**config.mk**
```make
export PLATFORM = ihp-sg13g2
export DESIGN_NAME = vga_pattern_gen
export DESIGN_NICKNAME = d
export VERILOG_FILES = /design/src/rtl/vga_pkg.sv /design/src/rtl/vga_bar_counter.sv /design/src/rtl/vga_pattern_gen.sv
export SDC_FILE = /design/constraint.sdc
export NUM_CORES = 1
export LEC_CHECK = 0
export BUFFER_PORTS_ARGS = -buffer_cell sg13g2_buf_2
export CORE_ASPECT_RATIO = 0.75
export CORE_MARGIN = 18
export CORE_UTILIZATION = 43
export DETAILED_ROUTE_END_ITERATION = 6
export HOLD_SLACK_MARGIN = 0.03
export PLACE_DENSITY_LB_ADDON = 0.08
export SLEW_MARGIN = 20
export SYNTH_ARGS = -nofsm -noshare
export SYNTH_HDL_FRONTEND = slang
export SYNTH_SLANG_ARGS = --single-unit
```
**constraint.sdc**
```tcl
create_clock -name pixel_clk -period 3.9 [get_ports pixel_clk]
set_input_delay 0.39 -clock pixel_clk [delete_from_list [all_inputs] [get_ports pixel_clk]]
set_output_delay 0.39 -clock pixel_clk [all_outputs]
set_load 0.02 [all_outputs]
```
**src/rtl/vga_pkg.sv**
```systemverilog
// Shared definitions for the VGA test-pattern generator: mode encodings,
// the eight-entry colour-bar table and the per-channel on/off colour type.
package vga_pkg;

    // Pattern modes, in the order they are selected by mode_sel.
    typedef enum logic [2:0] {
        MODE_SOLID    = 3'd0,
        MODE_VBARS    = 3'd1,
        MODE_HBARS    = 3'd2,
        MODE_CHECKER  = 3'd3,
        MODE_GRADIENT = 3'd4,
        MODE_BOX      = 3'd5,
        MODE_CYCLE    = 3'd6,
        MODE_BLACK    = 3'd7
    } mode_e;

    // Box travel direction along one axis.
    typedef enum logic {
        DIR_POS = 1'b0,
        DIR_NEG = 1'b1
    } dir_e;

    // Colour with each channel either fully off or at full scale.
    // The generator widens each bit to CW bits.
    typedef struct packed {
        logic r;
        logic g;
        logic b;
    } rgb_on_t;

    // Bar colours in classic order: white, yellow, cyan, green,
    // magenta, red, blue, black.
    function automatic rgb_on_t color_table(input logic [2:0] idx);
        rgb_on_t c;
        case (idx)
            3'd0:    c = '{r: 1'b1, g: 1'b1, b: 1'b1};
            3'd1:    c = '{r: 1'b1, g: 1'b1, b: 1'b0};
            3'd2:    c = '{r: 1'b0, g: 1'b1, b: 1'b1};
            3'd3:    c = '{r: 1'b0, g: 1'b1, b: 1'b0};
            3'd4:    c = '{r: 1'b1, g: 1'b0, b: 1'b1};
            3'd5:    c = '{r: 1'b1, g: 1'b0, b: 1'b0};
            3'd6:    c = '{r: 1'b0, g: 1'b0, b: 1'b1};
            default: c = '{r: 1'b0, g: 1'b0, b: 1'b0};
        endcase
        return c;
    endfunction

endpackage

```
**src/rtl/vga_bar_counter.sv**
```systemverilog
// Divider-free colour-bar index for one screen axis. The coordinate is
// expected to count up by one (x) or stay constant and then step (y); the
// index is tracked by comparing against the next bar boundary. The idx
// output is combinational and belongs to the coordinate presented this cycle.
module vga_bar_counter #(
    parameter int W        = 11,
    parameter int ACTIVE   = 1024,
    parameter int NUM_BARS = 8,
    parameter int IW       = $clog2(NUM_BARS)
) (
    input  logic          clk,
    input  logic          srst,
    input  logic [W-1:0]  coord,
    output logic [IW-1:0] idx
);

    localparam int            STEP     = ACTIVE / NUM_BARS;
    // Boundary register is one bit wider than the coordinate so that
    // adding STEP near the end of the line can never wrap.
    localparam logic [W:0]    STEP_E   = (W + 1)'(STEP);
    localparam logic [IW-1:0] IDX_LAST = IW'(NUM_BARS - 1);

    logic [IW-1:0] idx_q, idx_d;
    logic [W:0]    nedge_q, nedge_d;

    // Restart at coordinate 0, advance one bar on each boundary, saturate
    // on the last bar so it absorbs the division remainder.
    always_comb begin
        idx_d   = idx_q;
        nedge_d = nedge_q;
        if (coord == '0) begin
            idx_d   = '0;
            nedge_d = STEP_E;
        end else if (({1'b0, coord} == nedge_q) && (idx_q != IDX_LAST)) begin
            idx_d   = idx_q + IW'(1);
            nedge_d = nedge_q + STEP_E;
        end
    end

    assign idx = idx_d;

    // Bar state register.
    always_ff @(posedge clk) begin
        if (srst) begin
            idx_q   <= '0;
            nedge_q <= STEP_E;
        end else begin
            idx_q   <= idx_d;
            nedge_q <= nedge_d;
        end
    end

endmodule

```
**src/rtl/vga_pattern_gen.sv**
```systemverilog
// VGA test-pattern source. Produces a registered colour one cycle after the
// pixel coordinate, switches pattern only on the rising edge of v_blank so a
// frame is never split between two patterns, and animates a bouncing box.
module vga_pattern_gen
    import vga_pkg::*;
#(
    parameter int CW       = 4,
    parameter int XW       = 11,
    parameter int YW       = 11,
    parameter int H_ACTIVE = 1024,
    parameter int V_ACTIVE = 768,
    parameter int NUM_BARS = 8,
    parameter int CHK_LOG2 = 5,
    parameter int BOX_SIZE = 64,
    parameter int BOX_STEP = 4,
    parameter int FCW      = 8
) (
    input  logic            pixel_clk,
    input  logic            rst,
    input  logic [XW-1:0]   x_pix,
    input  logic [YW-1:0]   y_pix,
    input  logic            h_blank,
    input  logic            v_blank,
    input  logic [2:0]      mode_sel,
    input  logic [3*CW-1:0] user_color,
    output logic [3*CW-1:0] pixel_color,
    output logic [2:0]      mode_active,
    output logic [FCW-1:0]  frame_cnt
);

    localparam int IW = $clog2(NUM_BARS);

    // Box travel limits and sizes, one bit wider than the coordinates.
    localparam logic [XW:0] BX_MAX  = (XW + 1)'(H_ACTIVE - BOX_SIZE);
    localparam logic [YW:0] BY_MAX  = (YW + 1)'(V_ACTIVE - BOX_SIZE);
    localparam logic [XW:0] BX_STEP = (XW + 1)'(BOX_STEP);
    localparam logic [YW:0] BY_STEP = (YW + 1)'(BOX_STEP);
    localparam logic [XW:0] BX_SIZE = (XW + 1)'(BOX_SIZE);
    localparam logic [YW:0] BY_SIZE = (YW + 1)'(BOX_SIZE);

    typedef struct packed {
        logic [CW-1:0] r;
        logic [CW-1:0] g;
        logic [CW-1:0] b;
    } color_t;

    // Widen an on/off colour to full-scale channels.
    function automatic color_t expand(input rgb_on_t m);
        color_t c;
        c.r = {CW{m.r}};
        c.g = {CW{m.g}};
        c.b = {CW{m.b}};
        return c;
    endfunction

    logic           v_blank_q;
    logic           frame_edge;
    mode_e          mode_active_q, mode_active_d;
    logic [FCW-1:0] frame_cnt_q, frame_cnt_d;
    logic [XW-1:0]  bx_q, bx_d;
    logic [YW-1:0]  by_q, by_d;
    dir_e           dx_q, dx_d;
    dir_e           dy_q, dy_d;
    logic [XW:0]    bx_sum;
    logic [YW:0]    by_sum;
    color_t         pixel_q, pixel_d;
    color_t         pix_color;
    logic [IW-1:0]  x_idx, y_idx;
    logic [7:0]     x_ext, y_ext;
    logic           in_box;

    vga_bar_counter #(
        .W        (XW),
        .ACTIVE   (H_ACTIVE),
        .NUM_BARS (NUM_BARS),
        .IW       (IW)
    ) u_bar_x (
        .clk   (pixel_clk),
        .srst  (rst),
        .coord (x_pix),
        .idx   (x_idx)
    );

    vga_bar_counter #(
        .W        (YW),
        .ACTIVE   (V_ACTIVE),
        .NUM_BARS (NUM_BARS),
        .IW       (IW)
    ) u_bar_y (
        .clk   (pixel_clk),
        .srst  (rst),
        .coord (y_pix),
        .idx   (y_idx)
    );

    assign frame_edge = v_blank & ~v_blank_q;

    // Mode latch and frame counter only move on a frame edge.
    always_comb begin
        mode_active_d = mode_active_q;
        frame_cnt_d   = frame_cnt_q;
        if (frame_edge) begin
            mode_active_d = mode_e'(mode_sel);
            frame_cnt_d   = frame_cnt_q + FCW'(1);
        end
    end

    // Box motion: each axis bounces independently, clamping at both walls.
    always_comb begin
        bx_d   = bx_q;
        by_d   = by_q;
        dx_d   = dx_q;
        dy_d   = dy_q;
        bx_sum = {1'b0, bx_q} + BX_STEP;
        by_sum = {1'b0, by_q} + BY_STEP;
        if (frame_edge) begin
            if (dx_q == DIR_NEG) begin
                if ({1'b0, bx_q} < BX_STEP) begin
                    bx_d = '0;
                    dx_d = DIR_POS;
                end else begin
                    bx_d = bx_q - BX_STEP[XW-1:0];
                end
            end else if (bx_sum > BX_MAX) begin
                bx_d = BX_MAX[XW-1:0];
                dx_d = DIR_NEG;
            end else begin
                bx_d = bx_sum[XW-1:0];
            end

            if (dy_q == DIR_NEG) begin
                if ({1'b0, by_q} < BY_STEP) begin
                    by_d = '0;
                    dy_d = DIR_POS;
                end else begin
                    by_d = by_q - BY_STEP[YW-1:0];
                end
            end else if (by_sum > BY_MAX) begin
                by_d = BY_MAX[YW-1:0];
                dy_d = DIR_NEG;
            end else begin
                by_d = by_sum[YW-1:0];
            end
        end
    end

    // Box state register, kept separate from the datapath flops.
    always_ff @(posedge pixel_clk) begin
        if (rst) begin
            bx_q <= '0;
            by_q <= '0;
            dx_q <= DIR_POS;
            dy_q <= DIR_POS;
        end else begin
            bx_q <= bx_d;
            by_q <= by_d;
            dx_q <= dx_d;
            dy_q <= dy_d;
        end
    end

    // Bar indices wrap through the 8-entry table when NUM_BARS exceeds 8.
    assign x_ext  = 8'(x_idx);
    assign y_ext  = 8'(y_idx);
    assign in_box = ({1'b0, x_pix} >= {1'b0, bx_q}) &&
                    ({1'b0, x_pix} <  ({1'b0, bx_q} + BX_SIZE)) &&
                    ({1'b0, y_pix} >= {1'b0, by_q}) &&
                    ({1'b0, y_pix} <  ({1'b0, by_q} + BY_SIZE));

    // Pattern mux; blanking forces black.
    always_comb begin
        pix_color = '0;
        case (mode_active_q)
            MODE_SOLID:    pix_color = user_color;
            MODE_VBARS:    pix_color = expand(color_table(x_ext[2:0]));
            MODE_HBARS:    pix_color = expand(color_table(y_ext[2:0]));
            MODE_CHECKER:  pix_color = expand((x_pix[CHK_LOG2] ^ y_pix[CHK_LOG2]) ?
                                              color_table(3'd0) : color_table(3'd7));
            MODE_GRADIENT: begin
                pix_color.r = x_pix[XW-1 -: CW];
                pix_color.g = y_pix[YW-1 -: CW];
                pix_color.b = frame_cnt_q[FCW-1 -: CW];
            end
            MODE_BOX:      pix_color = expand(in_box ? color_table(3'd0) : color_table(3'd6));
            MODE_CYCLE:    pix_color = expand(color_table(frame_cnt_q[FCW-1 -: 3]));
            MODE_BLACK:    pix_color = '0;
            default:       pix_color = '0;
        endcase
        pixel_d = (h_blank | v_blank) ? '0 : pix_color;
    end

    // Frame-edge detect, mode, frame counter and output colour registers.
    always_ff @(posedge pixel_clk) begin
        if (rst) begin
            v_blank_q     <= 1'b0;
            mode_active_q <= MODE_SOLID;
            frame_cnt_q   <= '0;
            pixel_q       <= '0;
        end else begin
            v_blank_q     <= v_blank;
            mode_active_q <= mode_active_d;
            frame_cnt_q   <= frame_cnt_d;
            pixel_q       <= pixel_d;
        end
    end

    assign pixel_color = pixel_q;
    assign mode_active = mode_active_q;
    assign frame_cnt   = frame_cnt_q;

endmodule

```
== After elaboration in Yosys (flattened, before gate mapping) ==
Cells that the tools add are included.
Word-level totals
  logic and storage cells: 102
  output and inout port bits: 23
  flip-flop bits (word level): 78
Operators by class
  order comparisons: 8
  $add $sub $neg: 11
  bitwise logic cells: 4
  equality and inequality tests: 29
  muxes and demuxes: 22
  reductions and logical operators: 14
Operators by type and width (count)
  12-bit one-hot mux with 8 select lines: 1
  11-bit two-way mux: 6
  3-bit one-hot mux with 7 select lines: 3
  3-bit == test, second input constant: 13
  11-bit by 3-bit adder with 12-bit output, second input constant: 2
  11-bit by 7-bit adder with 12-bit output, second input constant: 2
  11-bit by 12-bit == test with 1-bit output: 2
  3-bit by 2-bit == test with 1-bit output, second input constant: 8
  12-bit by 10-bit greater-than comparator with 1-bit output, second input constant: 2
  11-bit by 12-bit < comparator with 1-bit output: 2
  11-bit greater-or-equal comparator: 2
  11-bit zero test: 2
  11-bit by 3-bit < comparator with 1-bit output, second input constant: 2
  11-bit by 3-bit subtractor with 11-bit output, second input constant: 2
  3-bit two-way mux: 6
  12-bit by 7-bit adder with 12-bit output, second input constant: 1
  12-bit by 8-bit adder with 12-bit output, second input constant: 1
  3-bit by 1-bit == test with 1-bit output, second input constant: 4
  3-bit zero test: 4
  8-bit by 1-bit adder with 8-bit output, second input constant: 1
  3-bit by 1-bit adder with 3-bit output, second input constant: 2
  1-bit two-way mux: 6
  3-bit != test, second input constant: 2
  2-bit OR reduction: 3
  5 further kinds: 9

== Depth between registers and ports, before layout ==
Gate-level depths: netlist of the first run.
  depth in word-level cells: 7
  mapped depth: 10

== Cells and area by module ==
From an unflattened synthesis of the first run, not the netlist that was laid out.
Second synthesis, totals
  cells, all modules: 620
  area total of the unflattened synthesis: 8381.7 um^2
By module, submodules not included
  vga_pattern_gen: seq. area each 2155.5 um^2, times used 1, cells an instance 491, area an instance 6327.8 um^2
  vga_bar_counter at u_bar_y: seq. area each 489.9 um^2, times used 1, cells an instance 69, area an instance 1101.3 um^2
  vga_bar_counter at u_bar_x: seq. area each 391.9 um^2, times used 1, cells an instance 60, area an instance 952.6 um^2

== Least setup slack after synthesis of the first run ==
OpenSTA, ideal clock, no wires.
  path type: input-to-reg
  from: in y_pix[2]
  to: reg u_bar_y.nedge_q[10]
  stages on the path: 9
  path buffers: 1
  arrival: 1.702 ns
  setup time: 0.123 ns
  required time: 3.777 ns
  slack: 2.075 ns
  cell sequence: or4_1 or4_1 nor4_2 and2_1 buf_8 nor2b_2 and4_1 xnor2_1 nor2_1
Between the ends
  cells in the longest elaborated chain, start to end: 2
  elaborated cells between the ends (all ways): 4
  those cells by class: eq/ne: 1; reduce/logical: 3
RTL lines
  from (decl): RTL line vga_pattern_gen.sv:21  | input logic [YW-1:0] y_pix,
  11-bit by 12-bit == test with 1-bit output or 11-bit zero test (tied branches): RTL line vga_bar_counter.sv:34, vga_bar_counter.sv:31
  1-bit logical AND or 2-bit OR reduction (tied branches)
  to (signal assigned): RTL line vga_bar_counter.sv:49  | nedge_q <= nedge_d;
  to (decl): RTL line vga_bar_counter.sv:24  | logic [W:0] nedge_q, nedge_d;
Several ways; a longest one is shown, not always the timed one.
A chain may end at the register's enable or synchronous reset.

== Final worst setup path of the first run ==
  from: in y_pix[3]
  to: reg pixel_q, in the netlist pixel_color[9]
Between the ends
  cells in the longest elaborated chain, start to end: 7
  elaborated cells between the ends (all ways): 19
  those cells by class: order compare: 2; eq/ne: 7; mux: 5; reduce/logical: 5
RTL lines
  11-bit by 12-bit == test with 1-bit output: RTL line vga_bar_counter.sv:34  | end else if (({1'b0, coord} == nedge_q) && (idx_q != IDX_LAST)) begin
  1-bit logical AND: RTL line vga_bar_counter.sv:34
  3-bit two-way mux: RTL line vga_bar_counter.sv:34
  3-bit two-way mux: RTL line vga_bar_counter.sv:31  | if (coord == '0) begin
  3-bit == test (tied with other cells): RTL line vga_pkg.sv:35  | case (idx)
  3-bit one-hot mux with 7 select lines: RTL line vga_pkg.sv:35
  12-bit one-hot mux with 8 select lines (*): RTL line vga_pattern_gen.sv:173  | case (mode_active_q)
  to (signal assigned): RTL line vga_pattern_gen.sv:203  | pixel_q <= pixel_d;
  to (decl): RTL line vga_pattern_gen.sv:66  | color_t pixel_q, pixel_d;
Mark *: on every way between the ends. The rest lies on a longest branch, timed or not.

==> results of run 1 <==
## cell usage in the layout, fill, tap and decap left out, drive strengths merged, types with 4 or more instances in the layout
cell	instances
mux2	14
or3	4
a21oi	60
nor3	11
nand2	58
xnor2	17
xor2	13
and3	5
and2	11
inv	30
o21ai	50
nand3	13
dfrbpq	62
buf	116
a221oi	18
or4	5
a22oi	11
tiehi	62
nor4	5
and4	6
nand2b	28
nor2	59
nor2b	23
or2	5
a21o	13
## kinds of logic after synthesis
kind of cell           count (synthesis)  synth area share [%]
other                                  1                0.0908
XOR/XNOR                              30                  5.45
AND/OR/NAND/NOR                      239                  26.3
multiplexers                          16                  4.13
AO/OA/AOI/OAI                        152                  19.3
flip-flops                            62                  38.0
buffers and inverters                 77                  6.68
## per-stage QoR
stage | util [%] | hold WS [ns] | total power [mW] | area [um^2] | worst slack, ns
final | 54.2 | 0.271 | 1.94 | 9650 | 2.17
after global routing | 54.2 | 0.256 | 2.01 | 9650 | 2.03
after CTS | 54.2 | 0.259 | 1.95 | 9650 | 2.20
after detailed placement | 49.9 | 0.298 | 1.09 | 8890 | 1.88
after global placement | 49.9 | 0.294 | 1.09 | 8890 | 1.89
after floorplan | - | 0.270 | 1.04 | 8430 | 2.07
## worst max-delay path: cells and delay by family
| family | cells | cell delay [ns] |
|---|---|---|
| simple gates | 5 | 0.91 |
| compound gates | 3 | 0.53 |
| buf+inv | 1 | 0.06 |
## state kept, by name, summed over array words and instances, names as in the netlist
| signal | flops |
|---|---|
| pixel_color | 12 |
| bx_q | 9 |
| by_q | 9 |
| frame_cnt | 8 |
| u_bar_y.nedge_q | 7 |
| u_bar_x.nedge_q | 5 |
| mode_active | 3 |
| u_bar_x.idx_q | 3 |
| u_bar_y.idx_q | 3 |
| dx_q | 1 |
| dy_q | 1 |
| v_blank_q | 1 |
## per-layer routing
layer,track usage [%],vias up,share of wire [%]
Metal3,12.7,134,47
Metal1,-,2220,-
Metal2,18.1,1862,49
Metal5,0,-,0.15
Metal4,0.163,2,3.5
## power breakdown
group | switching [mW] | internal [mW]
Sequential | 0.0109 | 0.883
Clock | 0.235 | 0.614
Combinational | 0.114 | 0.0797
Total | 0.360 | 1.58
## final timing paths
| check | from | to | slack, ns | depth (start not counted) |
|---|---|---|---|---|
| setup / recovery | y_pix[3] | pixel_color[9] | 2.17 | 9 |
| setup reg to reg | by_q[6] | pixel_color[9] | 2.19 | 9 |
| hold / removal | mode_sel[0] | mode_active[0] | 0.27 | 3 |
| hold reg to reg | u_bar_y.nedge_q[11] | u_bar_y.nedge_q[11] | 0.30 | 2 |
## layout make-up
cell class	count	area, um^2
clock inverter	2	10.9
fill	1038	8150
timing repair buffer	99	833
tie	62	450
inverter	28	152
clock buffer	17	749
sequential	62	3040
multi-input combinational	437	4410
==> results by stage, run 1 <==
Layout:
- The antenna diode count is 0.
- From synthesis to final layout, the design area changed by 20.7%.
- The final cell count without fillers is about 710.
- Of the cells placed in the final design, the portion with a size suffix greater than 1 is between 10% and 20%.
- The final net count is approximately 750.

Setup path:
- The largest individual stage delay along the critical path comes from the cell nor4_2.
- STA classifies the critical path startpoint as an input port.
- In this design, the stage delay of the slowest critical-path cell is approximately 0.29 ns.
- STA puts the critical path data required time at a little over 4 ns.
- Data arrives at the worst endpoint at 1.89 ns.
- The critical path goes through buf_2 -> or4_1 -> or4_1 -> nor4_2 -> a21oi_1 -> nor2_2 -> nand3_1 -> a221oi_1 -> a21oi_1.
- The category of the worst setup path capture point is a register.
- The critical path in this run is classified as input port to register.
- Of all nets on the critical path, the largest fanout is 7.

Clock tree:
- The setup fix buffers added after clock tree synthesis is 0.
- The depth of the CTS H-tree is 4.
- The number of clock buffers added by TritonCTS is 17.
- The post-cts hold buffer count is 0.
- TritonCTS built the clock tree.
- The register clock-pin slew on the reported worst setup and hold paths is around 0.03 ns.
- The clock net sink count is 62.
- The cell chosen for the clock root is buf_8.
- The clock network latency to the later pin of the worst-skew pair is ~0.29 ns.
- The post-cts repair resize count is 0.
- Counting along the longest clock path gives a buffer depth of 2.

Floorplanning:
- The full die area is around 0.030 mm^2.
- The floorplan step set the die height to about 150 um.
- Once the floorplan was initialized, standard cells occupied 44.9% of the core.
- Across the placement rows, the number of tap cells is 0.
- The I/O pin count is 64.
- The floorplan has 30 rows.
- The core box area is between 0.015 and 0.02 mm^2.
- The die is around 190 um wide.

Job:
- The tool flagged a number of max-cap violations equal to 0.

Logic synthesis:
- The synthesized design contains 62 register bits.
- The cell area that synthesis handed to floorplanning was 0.00799 mm^2.
- The count of different cell masters after synthesis is 33.
- Among all flip-flop cells after synthesis, the most frequent one is dfrbpq_1.
- After synthesis, the largest area contributor takes up between 30% and 40% of total cell area.
- Ranked by instance count, the synthesized netlist is headed by dfrbpq_1, a21oi_1, nand2_1, nor2_1, o21ai_1.
- The sequential share of the synthesized area is 38.0%.
- The cell count after synthesis came out at approximately 580.
- The synthesis warning total is 1.
- The biggest area contributor in the post-synthesis netlist is dfrbpq_1.
- In this run the mean area of a mapped cell was roughly 14 um^2.
- Sorting the synthesized cells by area gives the leading types as dfrbpq_1, a21oi_1, o21ai_1.
- The most frequently used cell type in the post-synthesis netlist is dfrbpq_1.

Global routing:
- The first global-routing pass estimated ~26 mm of wire.
- Global routing used around 7.6% of the available tracks across all layers.
- The number of antenna violations at the first check in global routing is 0.
- The leftover overflow at the end of global routing is 0.
- The maximum number of pins on one net before global-route repair is 17.
- The number of global-route vias before repair is 4289.

Run status:
- The run finished, with violations left.
- The checks that failed: max-fanout violations.

Power:
- The static leakage is between 500 and 600 nW.
- IR analysis of the VDD net gives a maximum drop of slightly below 4 mV.
- The power density of the placed cells is roughly 200 mW/mm^2.

Detailed routing:
- After detailed routing, the Metal4 layer carries between 500 and 600 um of wire.
- The count of nets left with antenna violations after detail routing is 0.
- In the routed design, unresolved DRC markers number 0.
- The routed layout has approximately 4200 vias.
- Dividing the detail-routed wire length by the instance count gives around 23 um.
- The sum of Metal3 wire segment lengths after detailed routing is between 7 and 8 mm.
- The post-route Metal2 wirelength is 8.04 mm.
- The routed design has between 15 and 20 mm of wire.
- The first detailed-routing pass took 4 iterations.
- The routed via count divided by cell count is a little under 6.
- The number of DRC markers in iteration 0 is 300.

Placement:
- Detailed placement finished with a half-perimeter wire length of about 13 mm.
- The final weighted congestion in routability-driven placement is slightly above 0.5.
- The count of buffers added on input and output ports is 63.
- The cell count after placement is roughly 700.

Timing:
- The final max-slew violation count is 0.
- The worst path in the final design needs a cycle of between 1.5 and 2 ns, including I/O delays and setup.
- The fmax is between 500 and 600 MHz.
- Measured against its own limit, the worst slew margin works out to about nine tenths.
- Setup repair after global routing left no endpoint under its margin.
- The count of final setup violators is 0.
- The measured slew at the worst slew-check pin is approximately 0.30 ns.
- The max-fanout violation count came to 1.
- The total negative slack for setup checks is 0 ns.
- The hold violation count in the final report is 0.
- The worst path uses approximately 44% of the clock period.
- The worst clock skew is 0.00567 ns.

Hold path:
- The min-delay analysis places its worst path in the category input port to register.
Power figures use the tool's default switching activity.
==> run 2: changes to the inputs <==
--- a/config.mk
+++ b/config.mk
@@ -5,6 +5,7 @@
 export SDC_FILE = /design/constraint.sdc
 export NUM_CORES = 1
 export LEC_CHECK = 0
+export ABC_AREA = 1
 export BUFFER_PORTS_ARGS = -buffer_cell sg13g2_buf_2
 export CORE_ASPECT_RATIO = 0.75
 export CORE_MARGIN = 18
==> constraint.sdc (replaced) <==
create_clock -name pixel_clk -period 1.5 [get_ports pixel_clk]
set_input_delay 0.15 -clock pixel_clk [delete_from_list [all_inputs] [get_ports pixel_clk]]
set_output_delay 0.15 -clock pixel_clk [all_outputs]
set_load 0.02 [all_outputs]
==> results by stage, run 2 <==
Power:
- For this design the static power due to leakage is between 500 and 600 nW.
- In this run, the clock network consumes a little over two fifths of the power.
- Power spread over the standard cell area amounts to ~520 mW/mm^2.
- The total internal power is between 4 and 5 mW.
- The worst supply voltage drop on vdd is 16.7 mV.
- The sequential group share of total power is between 40% and 50%.
- The switching power share of the total is about a fifth.
- The total net switching power is roughly 1.0 mW.
- The total power after layout is around 5.1 mW.
- The combinational share of power is 11.4%.

Job:
- The tool flagged a number of max-cap violations equal to 0.

Layout:
- The antenna diode count is 0.
- The register with the most flip-flops in the layout has 12 of them.
- The top cell types in the final layout, fill and taps aside, are nand2_1, nor2_1, inv_1.
- The layout overhead on the synthesized area is 27.1%.
- The layout cell share with drive strength beyond 1 is 16.9%.
- The library cell used most frequently in the layout, excluding fill and tap cells, is nand2_1.
- The final net count is 853.

Timing:
- Setup violations remaining at the end of the flow were counted as 0.
- For the pin with the worst max-slew slack, the measured transition is roughly 0.49 ns.
- For the final database, setup skew stands at 0.00500 ns.
- Summed over all failing endpoints, the final setup total negative slack is 0 ns.
- The final max-slew violation count is 0.
- The routed design could run at a clock period as short as ~1.4 ns.
- The final cycle utilization of the critical path is 96.4%.
- The hold violation count in the final report is 0.
- The fmax is a little under 700 MHz.
- Headroom to the max-slew limit came out at 80.4%.
- The max-fanout violation count is 1.

Logic synthesis:
- The mapped netlist covers roughly 0.0078 mm^2.
- The number of storage elements in the synthesis netlist is 62.
- The count of different cell masters after synthesis is 30.
- The most common cell in the synthesized netlist is nand2_1.
- In the synthesized netlist, the cells that appear most often are nand2_1, nor2_1, inv_1, dfrbpq_1, o21ai_1.
- The per-instance average area after synthesis is between 10 and 15 um^2.
- Of the post-synthesis cell area, the dominant cell type holds 39.0%.
- Sorting the synthesized cells by area gives the leading types as dfrbpq_1, nand2_1, nor2_1.
- The synthesis warning total is 1.
- The sequential share of the synthesized area is between 30% and 40%.
- Summed over all instances, the cell type with the most area after synthesis is dfrbpq_1.
- The most frequently used flop master after synthesis is dfrbpq_1.
- The number of standard cells after synthesis is 635.

Setup path:
- The worst setup path startpoint is by_q[3].
- The count of cells along the worst register-to-register path is 12.
- Data on the critical path arrives at its endpoint at about 1.6 ns.
- The required time of the critical path is 1.66 ns.
- Of all nets on the critical path, the largest fanout is 5.
- The type of the worst setup path is register to register.
- The end point of the critical path is by_q[7].
- The category of the worst setup path capture point is a register.
- The launching element type of the critical path is a register.
- The endpoint of the worst-slack reg-to-reg timing path is by_q[7].
- The worst register-to-register path begins at by_q[3].
- The setup slack on the worst flop-to-flop path is roughly 0.053 ns.

Placement:
- The count of port buffers added during placement is between 60 and 70.
- The wire-length estimate of the detail-placed layout is about 14 mm.
- The final weighted congestion in routability-driven placement is about 0.55.

Global routing:
- The number of antenna violations at the first check in global routing was 0.
- The Metal3 usage in global routing is between 10% and 20%.
- Across every metal layer, demand over resource in global routing totals a little under 8%.
- The number of global-route vias before repair came to approximately 4500.
- The Metal2 track demand over resource is 17.2%.
- The first global-routing pass estimated ~27 mm of wire.
- After global routing, the most crowded layer is Metal2.
- For this run, global-route usage on Metal4 was measured as 0%.
- Entering global routing, the biggest net connects 17 pins.
- The leftover overflow at the end of global routing is 0.

Clock tree:
- The cell chosen for the clock root is buf_8.
- The number of buffers inserted during clock tree synthesis is 17.
- The clock net sink count is 62.
- The post-cts hold buffer count is 0.
- The clock network latency to the later pin of the worst-skew pair is 0.29 ns.
- The depth of the CTS H-tree is 4.
- Clock-pin slew was measured on the worst setup and hold paths at ~0.030 ns.
- The largest buffer count on any clock path is 2.
- The clock tree from TritonCTS is built.

Detailed routing:
- Using the TritonRoute via totals, the vias-per-cell ratio works out to 5.46.
- The count of nets left with antenna violations after detail routing is 0.
- The detailed router put a total of 8.35 mm of wire on Metal2.
- Summed over all nets, wire length on Metal3 after detailed routing comes to around 8.4 mm.
- The number of DRC markers in iteration 0 is 181.
- The average wire per standard cell is approximately 21 um.
- The number of detailed-route iterations in the first pass is 4.
- Detailed routing placed a total of about 250 um of wire on Metal4.
- In the routed design, unresolved DRC markers number 0.
- The sum of routed wire length over all layers is around 17 mm.
- The total vias in the final route is roughly 4400.

Hold path:
- The class of the tightest hold or removal check is input port to register.

Floorplanning:
- The floorplan step set the die height to between 150 and 200 um.
- In this run the horizontal extent of the chip is ~190 um.
- The number of standard-cell rows in the floorplan is 30.
- The initial utilization of the core area, before any placement, comes to 44.3%.
- The I/O pin count is 64.
- The full die area is roughly 0.03 mm^2.
- For this floorplan the total number of well-tap instances is 0.
- The total area inside the core boundary comes to between 0.015 and 0.02 mm^2.

Run status:
- The flow ran to the end, but the final reports show violations.
- The checks that failed: max-fanout violations.
## run 2: changes by cell type after synthesis, moves of 14 or more
cell      before  now
a21oi_1       60   41
buf_1         43   12
inv_1         28   80
mux2_1        14    0
nand2_1       58  115
nand2b_1      28    9
nand3_1       13   30
nor2_1        58   88
nor3_1        11   37
## run 2: power groups by stage
stage	logic, mW	registers, mW	clock network, mW
global placement	0.523	2.36	0
CTS	0.535	2.35	2.24
floorplan	0.371	2.36	0
detailed placement	0.532	2.36	0
global route	0.659	2.36	2.32
finish	0.588	2.35	2.21
## run 2: timing repair
action	CTS	global route
gates resized for setup	0	25
endpoints found under the setup margin	0	28
setup buffers	0	26
## run 2: cell type report
type	count	area (um^2)
timing repair buffer	119	1000
clock inverter	2	10.9
fill	1058	7680
tie	62	450
multi-input combinational	463	4150
clock buffer	17	749
inverter	87	495
sequential	62	3050
## run 2: worst max-delay path, stage by stage, from the launching register on
cell      delay, ns
dfrbpq_2       0.20
nor2_2         0.10
nand3_1        0.15
buf_1          0.11
buf_1          0.06
buf_1          0.06
buf_1          0.06
buf_1          0.07
buf_1          0.09
o21ai_1        0.10
a21oi_1        0.09
nor3_1         0.10
a21oi_1        0.11
## run 2: metal layers
| layer | vias up | share of wire, % |
|---|---|---|
| Metal3 | 70 | 49 |
| Metal4 | 0 | 1.5 |
| Metal5 | - | 0 |
| Metal2 | 1967 | 49 |
| Metal1 | 2399 | - |
## run 2: worst min-delay path by stage
| stage | slack, ns | startpoint | cells past startpoint | to |
|---|---|---|---|---|
| after floorplan | 0.25 | v_blank | 2 | v_blank_q |
| after global placement | 0.29 | u_bar_x.nedge_q[11] | 2 | u_bar_x.nedge_q[11] |
| after detailed placement | 0.29 | u_bar_x.nedge_q[11] | 2 | u_bar_x.nedge_q[11] |
| after CTS | 0.04 | v_blank | 3 | v_blank_q |
| after global routing | 0.05 | v_blank | 3 | v_blank_q |
| final | 0.05 | v_blank | 3 | v_blank_q |
## run 2: metrics by stage
step / util [%] / hold WS (ns) / area [um^2] / worst slack, ns / cells
floorplan: - / 0.253 / 8230 / 0.222 / 696
global placement: 50.3 / 0.288 / 8850 / -0.00202 / 767
detailed placement: 50.3 / 0.294 / 8850 / -0.0237 / 767
CTS: 54.7 / 0.0402 / 9610 / 0.0511 / 786
global route: 56.3 / 0.0493 / 9900 / -0.0568 / 812
finish: 56.3 / 0.0537 / 9900 / 0.0534 / 812
## run 2: logic make-up (layout without fill, tap and decap cells)
| kind of cell | Yosys count | in the layout | synth area share (%) |
|---|---|---|---|
| compound gates | 117 | 117 | 14.9 |
| buf+inv | 109 | 225 | 8.64 |
| xor+xnor | 15 | 15 | 2.79 |
| other cells | 1 | 62 | 0.0932 |
| simple gates | 331 | 331 | 34.6 |
| flops | 62 | 62 | 39.0 |
==> run 3: changes to the inputs <==
--- a/config.mk
+++ b/config.mk
@@ -13,6 +13,7 @@
 export DETAILED_ROUTE_END_ITERATION = 6
 export HOLD_SLACK_MARGIN = 0.03
 export PLACE_DENSITY_LB_ADDON = 0.08
+export SETUP_SLACK_MARGIN = 0.15
 export SLEW_MARGIN = 20
 export SYNTH_ARGS = -nofsm -noshare
 export SYNTH_HDL_FRONTEND = slang
==> results by stage, run 3 (same netlist as run 2, synthesis figures left out) <==
Run status:
- The run finished, with violations left.
- The checks that failed: max-fanout violations.

Global routing:
- The number of antenna violations at the first check in global routing was 0.
- Summed over all layers, the global routing overflow is 0.
- The wire length of the first global-routing pass is approximately 27 mm.
- The number of global-route vias before repair was roughly 4500.
- Global routing used a little under 8% of the available tracks.
- The maximum number of pins on one net before global-route repair is 17.

Timing:
- The remaining max-slew budget at the tightest pin is roughly 80%.
- The measured slew at the worst slew-check pin is about 0.46 ns.
- The final max-slew violation count was 0.
- The time the final worst path needs with I/O delays and setup is 1.42 ns.
- The count of final setup violators is 0.
- Setup repair after global routing could not meet its margin everywhere.
- The total negative slack for setup checks is 0 ns.
- The fmax is 705 MHz.
- The hold violation count in the final report was 0.
- Hold timing on the final database bottoms out at a slack of around 0.054 ns.
- The clock arrives with roughly 0.0074 ns of skew.
- The worst path uses between 90% and 100% of the clock period.
- The max-fanout violation count is 1.

Setup path:
- The worst register-to-register path begins at by_q[3].
- The count of cells along the worst register-to-register path is 12.
- In this run the critical register-to-register path is captured at by_q[7].
- The largest fanout on the critical path is 4.
- The setup slack on the worst flop-to-flop path is slightly above 0.08 ns.
- The worst setup path startpoint is by_q[3].
- STA classifies the critical path endpoint as a register.
- The type of the worst setup path is register to register.
- The end point of the critical path is by_q[7].
- The launching element type of the critical path is a register.
- The endpoint arrival time on the critical path is roughly 1.6 ns.
- STA puts the critical path data required time at between 1.5 and 2 ns.

Power:
- The worst-case IR drop observed on VDD is between 60 and 70 mV.
- For this design the ratio of total power to cell area is between 500 and 600 mW/mm^2.
- In this run the static leakage power is about 500 nW.

Placement:
- During placement, the flow inserted port buffers numbering 63.
- The final weighted congestion in routability-driven placement is 0.548.
- The HPWL after detailed placement is around 14 mm.
- The cell count after placement is 767.

Clock tree:
- For this design, the CTS-stage hold fixing added 0 buffers.
- The cell chosen for the clock root is buf_8.
- The clock tree from TritonCTS is built.
- The register clock-pin slew on the reported worst setup and hold paths is roughly 0.03 ns.
- The number of buffers inserted during clock tree synthesis is 17.
- The clock drives 62 sinks.
- In this run the number of H-tree levels came out at 4.
- The largest buffer count on any clock path is 2.
- The clock network latency to the later pin of the worst-skew pair is ~0.29 ns.

Floorplanning:
- The flow inserted 0 tap cells.
- The I/O pin count is 64.
- The die outline height is roughly 150 um.
- The number of standard-cell rows in the floorplan is 30.
- From left edge to right edge, the die measures 191 um.
- The starting density of the core is 44.3%.
- The die covers a little under 0.03 mm^2.
- The core region is approximately 0.018 mm^2.

Job:
- Max-cap violations in this run came to 0.

Detailed routing:
- Summing over every cut layer, the via total after detailed routing is roughly 4600.
- The residual DRC count is 0.
- Once detail routing completed, the nets flagged for antenna violations numbered 0.
- The number of DRC markers in iteration 0 is between 200 and 250.
- In the routed layout, each cell is associated on average with a via count of around 5.5.
- The sum of routed wire length over all layers is approximately 18 mm.
- Dividing the detail-routed wire length by the instance count gives around 21 um.
- The pre-antenna-repair detailed-routing pass consisted of 4 iterations.

Layout:
- The final net count is 879.
- The final cell count without fillers is around 840.
- The most common library cell in the layout ignoring fill and taps is nand2_1.
- In the layout the commonest cells are nand2_1, nor2_1, inv_1.
- The count of filler cells inserted in the layout is 1031.
- The antenna diode count is 0.
- The post-route netlist has a little under a quarter of its cells at a drive strength greater than 1.
- The register with the most flip-flops in the layout has 12 of them.
- The area growth from synthesis to layout is 32.5%.

Hold path:
- The class of the tightest hold or removal check is input port to register.
-- run 3: area by class of cell --
| type | count | area [um^2] | area share, % |
|---|---|---|---|
| repair buffers | 145 | 1220 | 11.8 |
| multi-input cells | 463 | 4300 | 41.7 |
| flip-flops and latches | 62 | 3070 | 29.7 |
| clock inverters | 2 | 10.9 | 0.105 |
| tie cells | 62 | 450 | 4.36 |
| inverters | 87 | 519 | 5.03 |
| clock buffers | 17 | 749 | 7.26 |
-- run 3: metrics by stage --
stage / power (mW) / worst slack [ns] / cell area (um^2) / utilization (%)
4_1_cts: 5.13 / 0.141 / 9690 / 55.1
6_report: 5.20 / 0.0821 / 10300 / 58.7
3_5_place_dp: 2.90 / -0.0237 / 8850 / 50.3
5_1_grt: 5.40 / -0.00580 / 10300 / 58.7
2_1_floorplan: 2.73 / 0.222 / 8230 / -
3_3_place_gp: 2.89 / -0.00202 / 8850 / 50.3
-- run 3: metal layers --
| metal | share of wire [%] | routed length (um) | GRT usage [%] | vias up |
|---|---|---|---|---|
| Metal5 | 0.034 | 6 | 0 | - |
| Metal1 | - | - | - | 2455 |
| Metal2 | 50 | 8780 | 17.4 | 2015 |
| Metal3 | 48 | 8450 | 14.5 | 100 |
| Metal4 | 2.3 | 413 | 0 | 2 |
-- run 3: worst max-delay path, stage by stage (launching register included) --
cell	delay (ns)
dfrbpq_2	0.19
nor2_2	0.10
nand3_1	0.15
buf_1	0.11
buf_1	0.07
buf_1	0.06
buf_1	0.07
buf_1	0.07
buf_1	0.09
o21ai_1	0.10
a21oi_1	0.11
nor3_2	0.10
a21oi_2	0.08
-- run 3: repair_timing --
item,4_1_cts,5_1_grt
gates resized for setup,3,85
pin swaps,5,47
endpoints found under the setup margin,23,36
setup buffers,6,46
-- run 3: where the power goes --
part	internal [mW]	switching, mW	total, mW
logic	0.259	0.381	0.641
registers	2.31	0.0410	2.35
clock network	1.60	0.611	2.21
total	4.17	1.03	5.20
-- run 3: how the worst min path moves through the flow --
stage               slack, ns  depth (start not counted)                  end           startpoint
CTS                      0.04                          3            v_blank_q              v_blank
finish                   0.05                          3            v_blank_q              v_blank
global route             0.05                          3       mode_active[2]          mode_sel[2]
floorplan                0.25                          2            v_blank_q              v_blank
global placement         0.29                          2  u_bar_x.nedge_q[11]  u_bar_x.nedge_q[11]
detailed placement       0.29                          2  u_bar_x.nedge_q[11]  u_bar_x.nedge_q[11]
